==> config.mk <==
export PLATFORM = ihp-sg13g2
export DESIGN_NAME = nd_2to1_arb
export DESIGN_NICKNAME = d
export VERILOG_FILES = /design/src/rtl/nd_2to1_arb.sv
export SDC_FILE = /design/constraint.sdc
export NUM_CORES = 1
export LEC_CHECK = 0
export ABC_CLOCK_PERIOD_IN_PS = 1100
export BUFFER_PORTS_ARGS = -buffer_cell sg13g2_buf_4
export CORE_MARGIN = 22
export CORE_UTILIZATION = 43
export CTS_CLUSTER_SIZE = 6
export DETAILED_ROUTE_END_ITERATION = 16
export PLACE_DENSITY = 0.75
export SLEW_MARGIN = 20
export SYNTH_ARGS = -nofsm -noshare
export SYNTH_HDL_FRONTEND = slang
export SYNTH_HIERARCHICAL = 1
export SYNTH_SLANG_ARGS = --single-unit
export TNS_END_PERCENT = 10
==> constraint.sdc <==
create_clock -name clk -period 1.1 [get_ports clk]
set_input_delay 0.055 -clock clk [delete_from_list [all_inputs] [get_ports clk]]
set_output_delay 0.055 -clock clk [all_outputs]
set_load 0.02 [all_outputs]
==> src/rtl/nd_2to1_arb.sv <==
// nd_2to1_arb: two-input round-robin arbiter sharing one 4-phase message
// channel (o0) between requesters i0 and i1.
//
// The granted message is captured into a single buffer register and the
// requester is released before the message is forwarded on o0.
//
// Optional feature, macro NS_ARB_REDUN_CHK_EN:
//   When defined, a CHECK state recomputes the redundancy field of the
//   buffered message. Corrupted messages are dropped and a sticky error flag
//   is set.
//   When undefined, every message is forwarded and err reads 0.
`timescale 1ns/1ps

`ifndef NS_ADDRESS_SIZE
`define NS_ADDRESS_SIZE 8
`endif
`ifndef NS_DATA_SIZE
`define NS_DATA_SIZE 16
`endif
`ifndef NS_REDUN_SIZE
`define NS_REDUN_SIZE 8
`endif

module nd_2to1_arb #(
   parameter int ASZ         = `NS_ADDRESS_SIZE,
   parameter int DSZ         = `NS_DATA_SIZE,
   parameter int RSZ         = `NS_REDUN_SIZE,
   parameter bit FIRST_GRANT = 1'b0
) (
   input  logic           clk,
   input  logic           reset,
   input  logic [ASZ-1:0] i0_src,
   input  logic [ASZ-1:0] i0_dst,
   input  logic [DSZ-1:0] i0_dat,
   input  logic [RSZ-1:0] i0_red,
   input  logic           i0_req,
   output logic           i0_ack,
   input  logic [ASZ-1:0] i1_src,
   input  logic [ASZ-1:0] i1_dst,
   input  logic [DSZ-1:0] i1_dat,
   input  logic [RSZ-1:0] i1_red,
   input  logic           i1_req,
   output logic           i1_ack,
   output logic [ASZ-1:0] o0_src,
   output logic [ASZ-1:0] o0_dst,
   output logic [DSZ-1:0] o0_dat,
   output logic [RSZ-1:0] o0_red,
   output logic           o0_req,
   input  logic           o0_ack,
   output logic           last_grant,
   output logic           busy,
   output logic [3:0]     dbg_leds
);

   typedef enum logic [2:0] {
      ST_IDLE,
      ST_CAPTURE,
      ST_IREL,
`ifdef NS_ARB_REDUN_CHK_EN
      ST_CHECK,
`endif
      ST_SEND,
      ST_OREL
   } state_t;

   typedef struct packed {
      logic [ASZ-1:0] src;
      logic [ASZ-1:0] dst;
      logic [DSZ-1:0] dat;
      logic [RSZ-1:0] red;
   } msg_t;

   state_t state;
   msg_t   msg_buf;
   logic   err;
   logic   want0;
   logic   want1;
   logic   pick;
   logic   granted_req;

   // A requester is eligible while it asks and has not yet been acknowledged.
   assign want0 = i0_req & ~i0_ack;
   assign want1 = i1_req & ~i1_ack;

   // On a tie the input that did not win last time goes next; otherwise the
   // lone requester wins. last_grant doubles as the in-flight selector,
   // because it only changes when a new grant is made in IDLE.
   assign pick        = (want0 & want1) ? ~last_grant : want1;
   assign granted_req = last_grant ? i1_req : i0_req;

`ifdef NS_ARB_REDUN_CHK_EN
   logic [RSZ-1:0] red_calc;

   calc_redun #(
      .ASZ (ASZ),
      .DSZ (DSZ),
      .RSZ (RSZ)
   ) u_calc_redun (
      .src (msg_buf.src),
      .dst (msg_buf.dst),
      .dat (msg_buf.dat),
      .red (red_calc)
   );
`else
   assign err = 1'b0;
`endif

   // Arbitration FSM: grant, capture, release input, forward, release output.
   // NOTE: every register here uses non-blocking assignment so that all state
   // updates in one clock edge see the values from before that edge.
   always_ff @(posedge clk or posedge reset) begin
      if (reset) begin
         state      <= ST_IDLE;
         last_grant <= ~FIRST_GRANT;
         i0_ack     <= 1'b0;
         i1_ack     <= 1'b0;
         o0_req     <= 1'b0;
         // NOTE: the buffer is reset along with the control state. It drives
         // o0_* directly, and those outputs must read 0 out of reset.
         msg_buf    <= '0;
`ifdef NS_ARB_REDUN_CHK_EN
         err        <= 1'b0;
`endif
      end else begin
         case (state)
            ST_IDLE: begin
               if (want0 | want1) begin
                  last_grant <= pick;
                  state      <= ST_CAPTURE;
               end
            end

            ST_CAPTURE: begin
               if (last_grant) begin
                  msg_buf <= {i1_src, i1_dst, i1_dat, i1_red};
                  i1_ack  <= 1'b1;
               end else begin
                  msg_buf <= {i0_src, i0_dst, i0_dat, i0_red};
                  i0_ack  <= 1'b1;
               end
               state <= ST_IREL;
            end

            ST_IREL: begin
               if (!granted_req) begin
                  i0_ack <= 1'b0;
                  i1_ack <= 1'b0;
`ifdef NS_ARB_REDUN_CHK_EN
                  state  <= ST_CHECK;
`else
                  o0_req <= 1'b1;
                  state  <= ST_SEND;
`endif
               end
            end

`ifdef NS_ARB_REDUN_CHK_EN
            ST_CHECK: begin
               if (red_calc == msg_buf.red) begin
                  o0_req <= 1'b1;
                  state  <= ST_SEND;
               end else begin
                  err    <= 1'b1;
                  state  <= ST_IDLE;
               end
            end
`endif

            ST_SEND: begin
               if (o0_ack) begin
                  o0_req <= 1'b0;
                  state  <= ST_OREL;
               end
            end

            ST_OREL: begin
               if (!o0_ack) state <= ST_IDLE;
            end

            default: state <= ST_IDLE;
         endcase
      end
   end

   // The buffer is presented on o0_* unchanged; it only reloads in CAPTURE,
   // so the fields stay stable for the whole of SEND.
   assign o0_src   = msg_buf.src;
   assign o0_dst   = msg_buf.dst;
   assign o0_dat   = msg_buf.dat;
   assign o0_red   = msg_buf.red;

   assign busy     = (state != ST_IDLE);
   assign dbg_leds = {1'b0, busy, last_grant, err};

endmodule

`ifdef NS_ARB_REDUN_CHK_EN
// calc_redun: redundancy code, the sum of src, dst and dat modulo 2**RSZ.
module calc_redun #(
   parameter int ASZ = 8,
   parameter int DSZ = 16,
   parameter int RSZ = 8
) (
   input  logic [ASZ-1:0] src,
   input  logic [ASZ-1:0] dst,
   input  logic [DSZ-1:0] dat,
   output logic [RSZ-1:0] red
);
   // Truncating each term before adding gives the same low bits as a full sum.
   assign red = RSZ'(src) + RSZ'(dst) + RSZ'(dat);
endmodule
`endif

==> results of run 1 <==
==> cells by family (layout without fill, tap and decap cells) <==
kind of cell	count (synthesis)	in the layout	share of synthesized area (%)
and+or+nand+nor	100	100	19.1
AOI/OAI and AO/OA	88	88	18.0
DFF	47	47	51.3
buffers and inverters	30	187	11.0
other	1	2	0.162
muxes	1	1	0.404
==> metal layers <==
metal	vias to the layer above	part of all wire [%]	GRT usage (%)
Metal2	990	52	17.6
Metal3	11	48	12.3
Metal4	0	0.29	0
Metal1	1240	-	-
Metal5	-	0	0
==> power by group through the flow <==
stage	Clock, mW	Combinational [mW]	Sequential [mW]
final	0.662	3.27	3.75
after global routing	0.739	3.61	3.81
after CTS	0.680	3.34	3.75
after detailed placement	0	3.33	3.78
after global placement	0	3.26	3.77
after floorplan	0	1.74	4.08
==> area by class of cell <==
| class | instances | area, sq um |
|---|---|---|
| clock buffers | 9 | 131 |
| clock inverters | 1 | 5.44 |
| fillers | 538 | 3590 |
| inverters | 7 | 39.9 |
| multi-input cells | 189 | 1690 |
| flip-flops and latches | 47 | 2300 |
| tie cells | 2 | 14.5 |
| repair buffers | 170 | 2240 |
==> sequential cells by signal, summed over array words and instances (netlist names) <==
name,flops
i0_ack,1
i1_ack,1
last_grant,1
o0_dat,16
o0_dst,8
o0_red,8
o0_req,1
o0_src,8
state,3
==> synthesized netlist by cell type, types with 2 or more instances <==
master	n
dfrbpq_1	47
a21oi_1	43
o21ai_1	42
nand2_1	41
and2_1	40
buf_2	7
buf_8	7
inv_1	6
buf_1	4
buf_16	4
nand2b_1	3
nor2_1	3
nand2_2	2
nand3_1	2
nor2_2	2
nor3_1	2
==> final timing paths <==
path	startpoint	end	cells after the start
max in group asynchronous	reset	o0_src[1]$_DFFE_PP0P_	4
worst min-delay path	i1_dst[1]	o0_dst[1]$_DFFE_PP0P_	3
worst max register to register	state[2]$_DFFE_PP0P_	o0_dat[4]$_DFFE_PP0P_	5
min in group asynchronous	reset	o0_dst[5]$_DFFE_PP0P_	2
worst max-delay path	last_grant$_DFFE_PP1P_	dbg_leds[1]	3
worst min register to register	o0_dst[2]$_DFFE_PP0P_	o0_dst[2]$_DFFE_PP0P_	2
==> cells in the final DEF, fill, tap and decap left out, drive strengths merged, types with 2 or more instances in the layout <==
cell type / netlist / layout
buf: 23 / 178
dfrbpq: 47 / 47
a21oi: 43 / 43
nand2: 43 / 43
o21ai: 42 / 42
and2: 40 / 40
inv: 7 / 8
nor2: 5 / 5
nand2b: 3 / 3
nor3: 3 / 3
nand3: 2 / 2
tielo: 1 / 2
==> worst max-delay path: stages, from the launching register on <==
cell and delay (ns):
dfrbpq_1 0.25, inv_2 0.12, buf_1 0.18, buf_4 0.15
==> stage by stage <==
step                      power, mW  setup slack, ns  area, sq um  utilization, %  instances
after detailed placement       7.11            0.170         6260            62.6        414
after global placement         7.03            0.193         6260            62.6        414
final                          7.68            0.117         6410            64.1        425
after CTS                      7.77           0.0849         6410            64.1        425
after global routing           8.16          0.00342         6410            64.1        425
after floorplan                5.82           0.0160         4500               -        268
==> what timing repair did <==
action	in CTS	in global routing
setup buffers	0	0
hold buffers	1	0
hold endpoints to repair	1	0
==> metrics.txt, run 1 <==
status complete, no violations; CTS buffer count 9; DRT antenna net count 0; Max Cap Violations 0; WHS around 0.037 ns; Syn Std Cell Area between 0.004 and 0.005 sq mm; total iterations of the first detailed-routing run 4; Sw Ratio between 30% and 40%; Core ar. 0.0100 sq mm; P_sw 2.41 mW; Die Area 0.0214 sq mm; fin nets 511; vias in the first global route ~2500; Clock Latency Late Sink ~0.23 ns; kind of critical path flip-flop to output pin; CTS Buffer Depth 2; Die Y between 100 and 150 microns; wl on Metal2 slightly below 6000 microns; Sequential Power Share 48.8%; first-pass GRT wire length around 17000 microns; DRC Markers 0; Hold Path Class input port to flip-flop; initial antenna violation count 0; Yosys top cell area share between 50% and 60%; Tmin final ~0.98 ns; Row Count 26; post-synthesis sequential area ratio about half; Unique masters post-synth 28; pin count of the biggest net entering global routing 9; top_reg_cell synth dfrbpq_1; Cells after Synth roughly 270; Synth Warn # 3; slew margin rel. 90.5%; average wire per standard cell ~26 microns; CP max FO 8; period utilization roughly 90%; arrival time worst endpoint 0.93 ns; static leakage about 270 nW; post_cts resized 0; worst slew pin tran 0.239 ns; htree depth 3; P_int 5.27 mW; Worst setup EP type output pin; Metal4 WL post-DR 33 microns; total track usage between 7 and 8%; Metal3 routed WL about 5300 microns; ANT cells 0; via count 2241; dpl hpwl slightly below 10000 microns; CTS tree built; Iter 0 DRT Violations 100; CTS sink count between 40 and 50; Setup violations, final 0; Hold Vio Cnt, Final 0; root buf cell buf_4; flop-to-flop setup slack 0.16 ns; Slew Limit Fails 0; routability cong. around 0.59; peak supply drop about 15000 uV; area leader, netlist dfrbpq_1; flops & latches, synth 47; I/O Buffers 131; GR Overflow Total 0; worst endpoint required time around 1.0 ns; Die Width around 150 microns; IO Count 134; pins over their fanout limit 0; setup_tns 0 ns; clk slew on worst S/H paths roughly 0.04 ns; post-route clock skew around 0.0043 ns; ratio of cells with drive above 1 in the final layout a little under two fifths; Comb power frac roughly 43%; RSZ-0062 raised after global routing no; Pwr Density between 1000 and 1500 mW/mm^2; Area Growth Syn to Fin 42.9%; vias per cell approximately 5.3; Avg Inst Size Synth roughly 17 sq um; Routed WL 11200 microns; starting density of the core between 40 and 50%; n_taps 0; Synth area leaders dfrbpq_1, a21oi_1, o21ai_1; Clock power frac 8.6%; crit path launch type flip-flop; Max Fclk 1020 MHz
Note: power is estimated with default switching activity, not from simulation.
==> inputs of run 2 (changes only) <==
==> constraint.sdc (replaced) <==
create_clock -name clk -period 1.1 [get_ports clk]
set_input_delay 0.165 -clock clk [delete_from_list [all_inputs] [get_ports clk]]
set_output_delay 0.165 -clock clk [all_outputs]
set_load 0.02 [all_outputs]
==> metrics.txt, run 2 (synthesis gave the netlist of run 1 again) <==
Max Cap Violations 0 (unchanged); worst endpoint required time 1.20 ns (+0.16 ns); Pwr Density 1200 mW/mm^2 (+0.31%); DRT antenna net count 0 (unchanged); root buf cell buf_4; FF-to-FF path depth 5 (unchanged); RSZ-0062 raised after global routing no; initial antenna violation count 0 (unchanged); Die Width 146 microns (unchanged); IO Count 134 (unchanged); I/O Buffers 131 (unchanged); Worst setup EP type flip-flop; worst slew pin tran 0.166 ns (-0.0730 ns); fin nets 509 (-0.39%); Core ar. 0.0100 sq mm (unchanged); GR Overflow Total 0 (unchanged); period utilization 88.9% (-0.52 points); hold path endpoint state[2]$_DFFE_PP0P_; Hold Path Depth 2 (-1); Max Fclk 1020 MHz (+0.59%); area occupied by multi-input gates 0.00169 sq mm (unchanged); Setup violations, final 0 (unchanged); clk slew on worst S/H paths 0.04 ns (about the same); Hold Path Class input port to flip-flop; ratio of cells with drive above 1 in the final layout 39.2% (+2.5 points); Die Area 0.0214 sq mm (unchanged); Clock Latency Late Sink 0.23 ns (about the same); pins over their fanout limit 0 (unchanged); fin area 0.00644 sq mm (+0.42%); first-pass GRT wire length 16900 microns (-1.5%); Cells after DPL 413 (-0.24%); arrival time worst endpoint 1.08 ns (+0.15 ns); Iter 0 DRT Violations 80 (-20%); average wire per standard cell 26.8 microns (+1.6%); total iterations of the first detailed-routing run 4 (unchanged); DRC Markers 0 (unchanged); pin count of the biggest net entering global routing 9 (unchanged); CTS buffer count 9 (unchanged); crit path launch type flip-flop; Slew Limit Fails 0 (unchanged); setup_tns 0 ns (unchanged); ANT cells 0 (unchanged); fillcell total 517 (-3.9%); dpl cell area 0.00630 sq mm (+0.58%); slew margin rel. 93.4% (+2.9 points); n_taps 0 (unchanged); Area Growth Syn to Fin 43.5%; flop-to-flop setup slack 0.12 ns (-0.04 ns); Post-Layout Cell Count 423 (-0.47%); PnR worst setup slack 0.122 ns (+0.00575 ns); vias per cell 5.24 (-0.60%); static leakage 277 nW (+1.3%); CTS Buffer Depth 2 (unchanged); register area 0.00230 sq mm (unchanged); total chip power 7.74 mW (+0.73%); routability cong. 0.590 (+0.67%); status complete, no violations; post-route clock skew 0.00397 ns (-0.000327 ns); CTS tree built; commonest non-fill, non-tap cell in the layout buf_4; starting density of the core 44.9% (unchanged); htree depth 3 (unchanged); Hold Vio Cnt, Final 0 (unchanged); Hold Startpoint o0_ack; FF-to-FF Start last_grant$_DFFE_PP1P_; kind of critical path flip-flop to flip-flop; via count 2217 (-1.1%); total track usage 7.28% (-0.047 points); worst r2r dst o0_dat[9]$_DFFE_PP0P_; Largest register FFs 16 (unchanged); peak supply drop 21700 uV (+46%); CP max FO 8 (unchanged); leading cell types in the layout, fill and taps excluded buf_4, dfrbpq_1, a21oi_1; WHS 0.103 ns (+0.0659 ns); Routed WL 11300 microns (+1.1%); CTS sink count 47 (unchanged); dpl hpwl 9710 microns (+0.21%); Row Count 26 (unchanged); Die Y 146 microns (unchanged); pre-CTS setup slack 0.135 ns (-0.0343 ns); vias in the first global route 2433 (-1.7%); Tmin final 0.978 ns (-0.00575 ns); Util after Layout 64.4% (+0.27 points)
[run 2: changes by cell type in the layout (fill, tap and decap cells not counted), sizes merged]
cell         change
dlygate4sd3      -1
buf              -1
[run 2: how the worst max path moves through the flow]
stage                     cells after the start                     end  slack [ns]              startpoint
final                                         5   o0_dat[9]$_DFFE_PP0P_        0.12  last_grant$_DFFE_PP1P_
after global routing                          5   o0_dat[9]$_DFFE_PP0P_        0.04  last_grant$_DFFE_PP1P_
after CTS                                     3             dbg_leds[1]        0.05  last_grant$_DFFE_PP1P_
after detailed placement                      5   o0_dat[7]$_DFFE_PP0P_        0.14    state[2]$_DFFE_PP0P_
after global placement                        5  o0_dat[10]$_DFFE_PP0P_        0.17  last_grant$_DFFE_PP1P_
after floorplan                               5  last_grant$_DFFE_PP1P_        0.32    state[0]$_DFFE_PP0P_
[run 2: what timing repair did]
action	4_1_cts	5_1_grt
hold endpoints to repair	0	0
gates resized for setup	2	1
hold buffers	0	0
setup buffers	0	0
endpoints found under the setup margin	2	1
[run 2: final cells by class]
| class | instances | area share (%) |
|---|---|---|
| Timing Repair Buffer | 168 | 35.0 |
| Sequential cell | 47 | 35.7 |
| Inverter | 7 | 0.704 |
| Clock buffer | 9 | 2.03 |
| Multi-Input combinational cell | 189 | 26.2 |
| Clock inverter | 1 | 0.0845 |
| Tie cell | 2 | 0.225 |
[run 2: report_power, final]
part	switching, mW	internal [mW]	total (mW)
sequential	0.306	3.42	3.73
combinational	1.76	1.58	3.34
clock	0.363	0.303	0.666
[run 2: metal layers]
| metal | track usage (%) | routed length (microns) | vias up |
|---|---|---|---|
| Metal5 | 0 | 0 | - |
| Metal4 | 0 | 144 | 0 |
| Metal3 | 12.6 | 5590 | 10 |
| Metal2 | 16.9 | 5590 | 971 |
| Metal1 | - | - | 1236 |
[run 2: worst max-delay path, cell delays in order, from the launching register on]
cell	delay, ns
dfrbpq_1	0.26
buf_2	0.19
buf_2	0.15
and2_1	0.10
a21oi_1	0.04
o21ai_1	0.10
==> inputs of run 3 (changes only) <==
--- a/config.mk
+++ b/config.mk
@@ -5,10 +5,11 @@
 export SDC_FILE = /design/constraint.sdc
 export NUM_CORES = 1
 export LEC_CHECK = 0
-export ABC_CLOCK_PERIOD_IN_PS = 1100
+export ABC_CLOCK_PERIOD_IN_PS = 800
 export BUFFER_PORTS_ARGS = -buffer_cell sg13g2_buf_4
 export CORE_MARGIN = 22
 export CORE_UTILIZATION = 43
+export CTS_CLUSTER_DIAMETER = 100
 export CTS_CLUSTER_SIZE = 6
 export DETAILED_ROUTE_END_ITERATION = 16
 export PLACE_DENSITY = 0.75
==> constraint.sdc (replaced) <==
create_clock -name clk -period 0.8 [get_ports clk]
set_input_delay 0.12 -clock clk [delete_from_list [all_inputs] [get_ports clk]]
set_output_delay 0.12 -clock clk [all_outputs]
set_load 0.02 [all_outputs]
==> metrics.txt, run 3 (synthesis gave the netlist of run 1 again) <==
Metal3 routed WL 5530 microns (-1.0%); via count 2380 (+7.4%); peak supply drop 19900 uV (-8.6%); pins over their fanout limit 0 (unchanged); starting density of the core 44.9% (unchanged); fillcell total 495 (-4.3%); Hold Startpoint o0_ack; Die Width 146 microns (unchanged); total iterations of the first detailed-routing run 4 (unchanged); root buf cell buf_4; total chip power 12.0 mW (+54%); P_int 8.33 mW (+57%); Worst setup EP type output pin; first-pass GRT wire length 18400 microns (+8.8%); CTS tree built; IO Count 134 (unchanged); Die Area 0.0214 sq mm (unchanged); Iter 0 DRT Violations 98 (+23%); Clock Latency Late Sink 0.23 ns (about the same); status complete, but fails checks; Pwr Density 1680 mW/mm^2 (+40%); Slew Limit Fails 0 (unchanged); Row Count 26 (unchanged); flop-to-flop setup slack -0.08 ns (-0.20 ns); FF-to-FF path depth 6 (+1); DRC Markers 0 (unchanged); worst endpoint required time 0.68 ns (-0.52 ns); CTS sink count 47 (unchanged); post-route clock skew 0.00373 ns (-0.000237 ns); RSZ-0062 raised after global routing yes; setup_tns -2.33 ns (-2.33 ns); Area Growth Syn to Fin 58.1%; leading cell types in the layout, fill and taps excluded buf_4, dfrbpq_1, o21ai_1; failing checks setup timing; vias per cell 5.30 (+1.1%); PnR worst setup slack -0.0939 ns (-0.216 ns); total track usage 7.81% (+0.53 points); GR Overflow Total 0 (unchanged); Post-Layout Cell Count 449 (+6.1%); crit path launch type flip-flop; clk slew on worst S/H paths 0.05 ns (about the same); Hold Vio Cnt, Final 0 (unchanged); worst r2r dst o0_dat[11]$_DFFE_PP0P_; slew margin rel. 90.4% (-3.0 points); I/O Buffers 131 (unchanged); CTS buffer count 9 (unchanged); DRT antenna net count 0 (unchanged); Max Cap Violations 0 (unchanged); Hold Path Class input port to flip-flop; pre-CTS setup slack -0.270 ns (-0.406 ns); ratio of cells with drive above 1 in the final layout 45.4% (+6.2 points); Cells after DPL 427 (+3.4%); Hold Path Depth 2 (unchanged); FF-to-FF Start last_grant$_DFFE_PP1P_; period utilization 112%; Die Y 146 microns (unchanged); static leakage 248 nW (-10%); Tmin final about 0.89 ns; routability cong. 0.585 (-0.85%); Core ar. 0.0100 sq mm (unchanged); Largest register FFs 16 (unchanged); CP max FO 4 (-4); dpl hpwl 10000 microns (+3.5%); ANT cells 0 (unchanged); Sequential Power Share 42.8% (-5.4 points); Setup violations, final 49 (+49); initial antenna violation count 0 (unchanged); Max Fclk ~1100 MHz; CTS Buffer Depth 2 (unchanged); Routed WL 12200 microns (+8.1%); average wire per standard cell 27.3 microns (+1.8%); arrival time worst endpoint 0.77 ns (-0.31 ns); commonest non-fill, non-tap cell in the layout buf_4; wl on Metal2 6540 microns (+17%); Sw Ratio 30.3% (-1.0 points); Metal4 WL post-DR 171 microns (+19%); Comb power frac 49.5% (+6.3 points); hold path endpoint state[2]$_DFFE_PP0P_; worst slew pin tran 0.241 ns (+0.0749 ns); htree depth 3 (unchanged); vias in the first global route 2626 (+7.9%); pin count of the biggest net entering global routing 9 (unchanged); Clock power frac 7.7% (-0.9 points); kind of critical path flip-flop to output pin; fin nets 535 (+5.1%); P_sw 3.62 mW (+49%); n_taps 0 (unchanged)
run 3: changes by cell type in the layout (fill, tap and decap cells not counted), moves of 3 or more:
cell	change
buf_16	+6
inv_2	+3
buf_4	+4
nand2_2	+5
nand2_1	-5
buf_8	+10
buf_2	+5
run 3: worst max-delay path by stage:
stage	start	to	slack, ns
final	last_grant$_DFFE_PP1P_	dbg_leds[1]	-0.09
after detailed placement	reset	i1_ack$_DFFE_PP0P_	-0.27
after floorplan	state[0]$_DFFE_PP0P_	last_grant$_DFFE_PP1P_	0.02
after CTS	state[1]$_DFFE_PP0P_	busy	-0.11
after global routing	state[1]$_DFFE_PP0P_	dbg_leds[2]	-0.16
after global placement	last_grant$_DFFE_PP1P_	state[0]$_DFFE_PP0P_	0.003
run 3: layout make-up:
| class | instances | area (sq um) | area share, % |
|---|---|---|---|
| clock buffers | 9 | 131 | 1.84 |
| clock inverters | 1 | 5.44 | 0.0767 |
| inverters | 7 | 45.4 | 0.639 |
| multi-input cells | 189 | 1720 | 24.2 |
| flip-flops and latches | 47 | 2310 | 32.5 |
| tie cells | 2 | 14.5 | 0.204 |
| repair buffers | 194 | 2880 | 40.5 |
run 3: worst max-delay path, stage by stage, from the launching register on:
cell      delay [ns]
dfrbpq_2        0.20
buf_2           0.08
inv_2           0.03
buf_8           0.09
buf_16          0.08
buf_16          0.07
run 3: what timing repair did:
| action | CTS | global route |
|---|---|---|
| resized for setup | 27 | 30 |
| hold buffers | 0 | 0 |
| setup buffers | 11 | 3 |
| endpoints found under the setup margin | 44 | 50 |
| pin swaps | 8 | 24 |
run 3: power by group through the flow:
stage               Clock (mW)  Combinational (mW)  Sequential (mW)
floorplan                    0                2.39             5.61
global placement             0                4.95             5.11
detailed placement           0                5.06             5.13
CTS                      0.947                5.55             5.10
global route              1.02                6.42             5.20
finish                   0.920                5.92             5.12
run 3: routing by layer:
metal | global-route usage, % | part of all wire, % | vias to the layer above
Metal5 | 0 | 0 | -
Metal1 | - | - | 1287
Metal4 | 0 | 1.4 | 0
Metal2 | 19.4 | 53 | 1058
Metal3 | 12.6 | 45 | 35
run 3: metrics by stage:
step                hold WS, ns  cell area (sq um)  utilization, %
global route             0.0479               7100            71.0
detailed placement        0.280               6500            65.0
global placement          0.274               6490            64.9
floorplan                 0.209               4500               -
CTS                      0.0471               6880            68.8
finish                   0.0632               7100            71.0
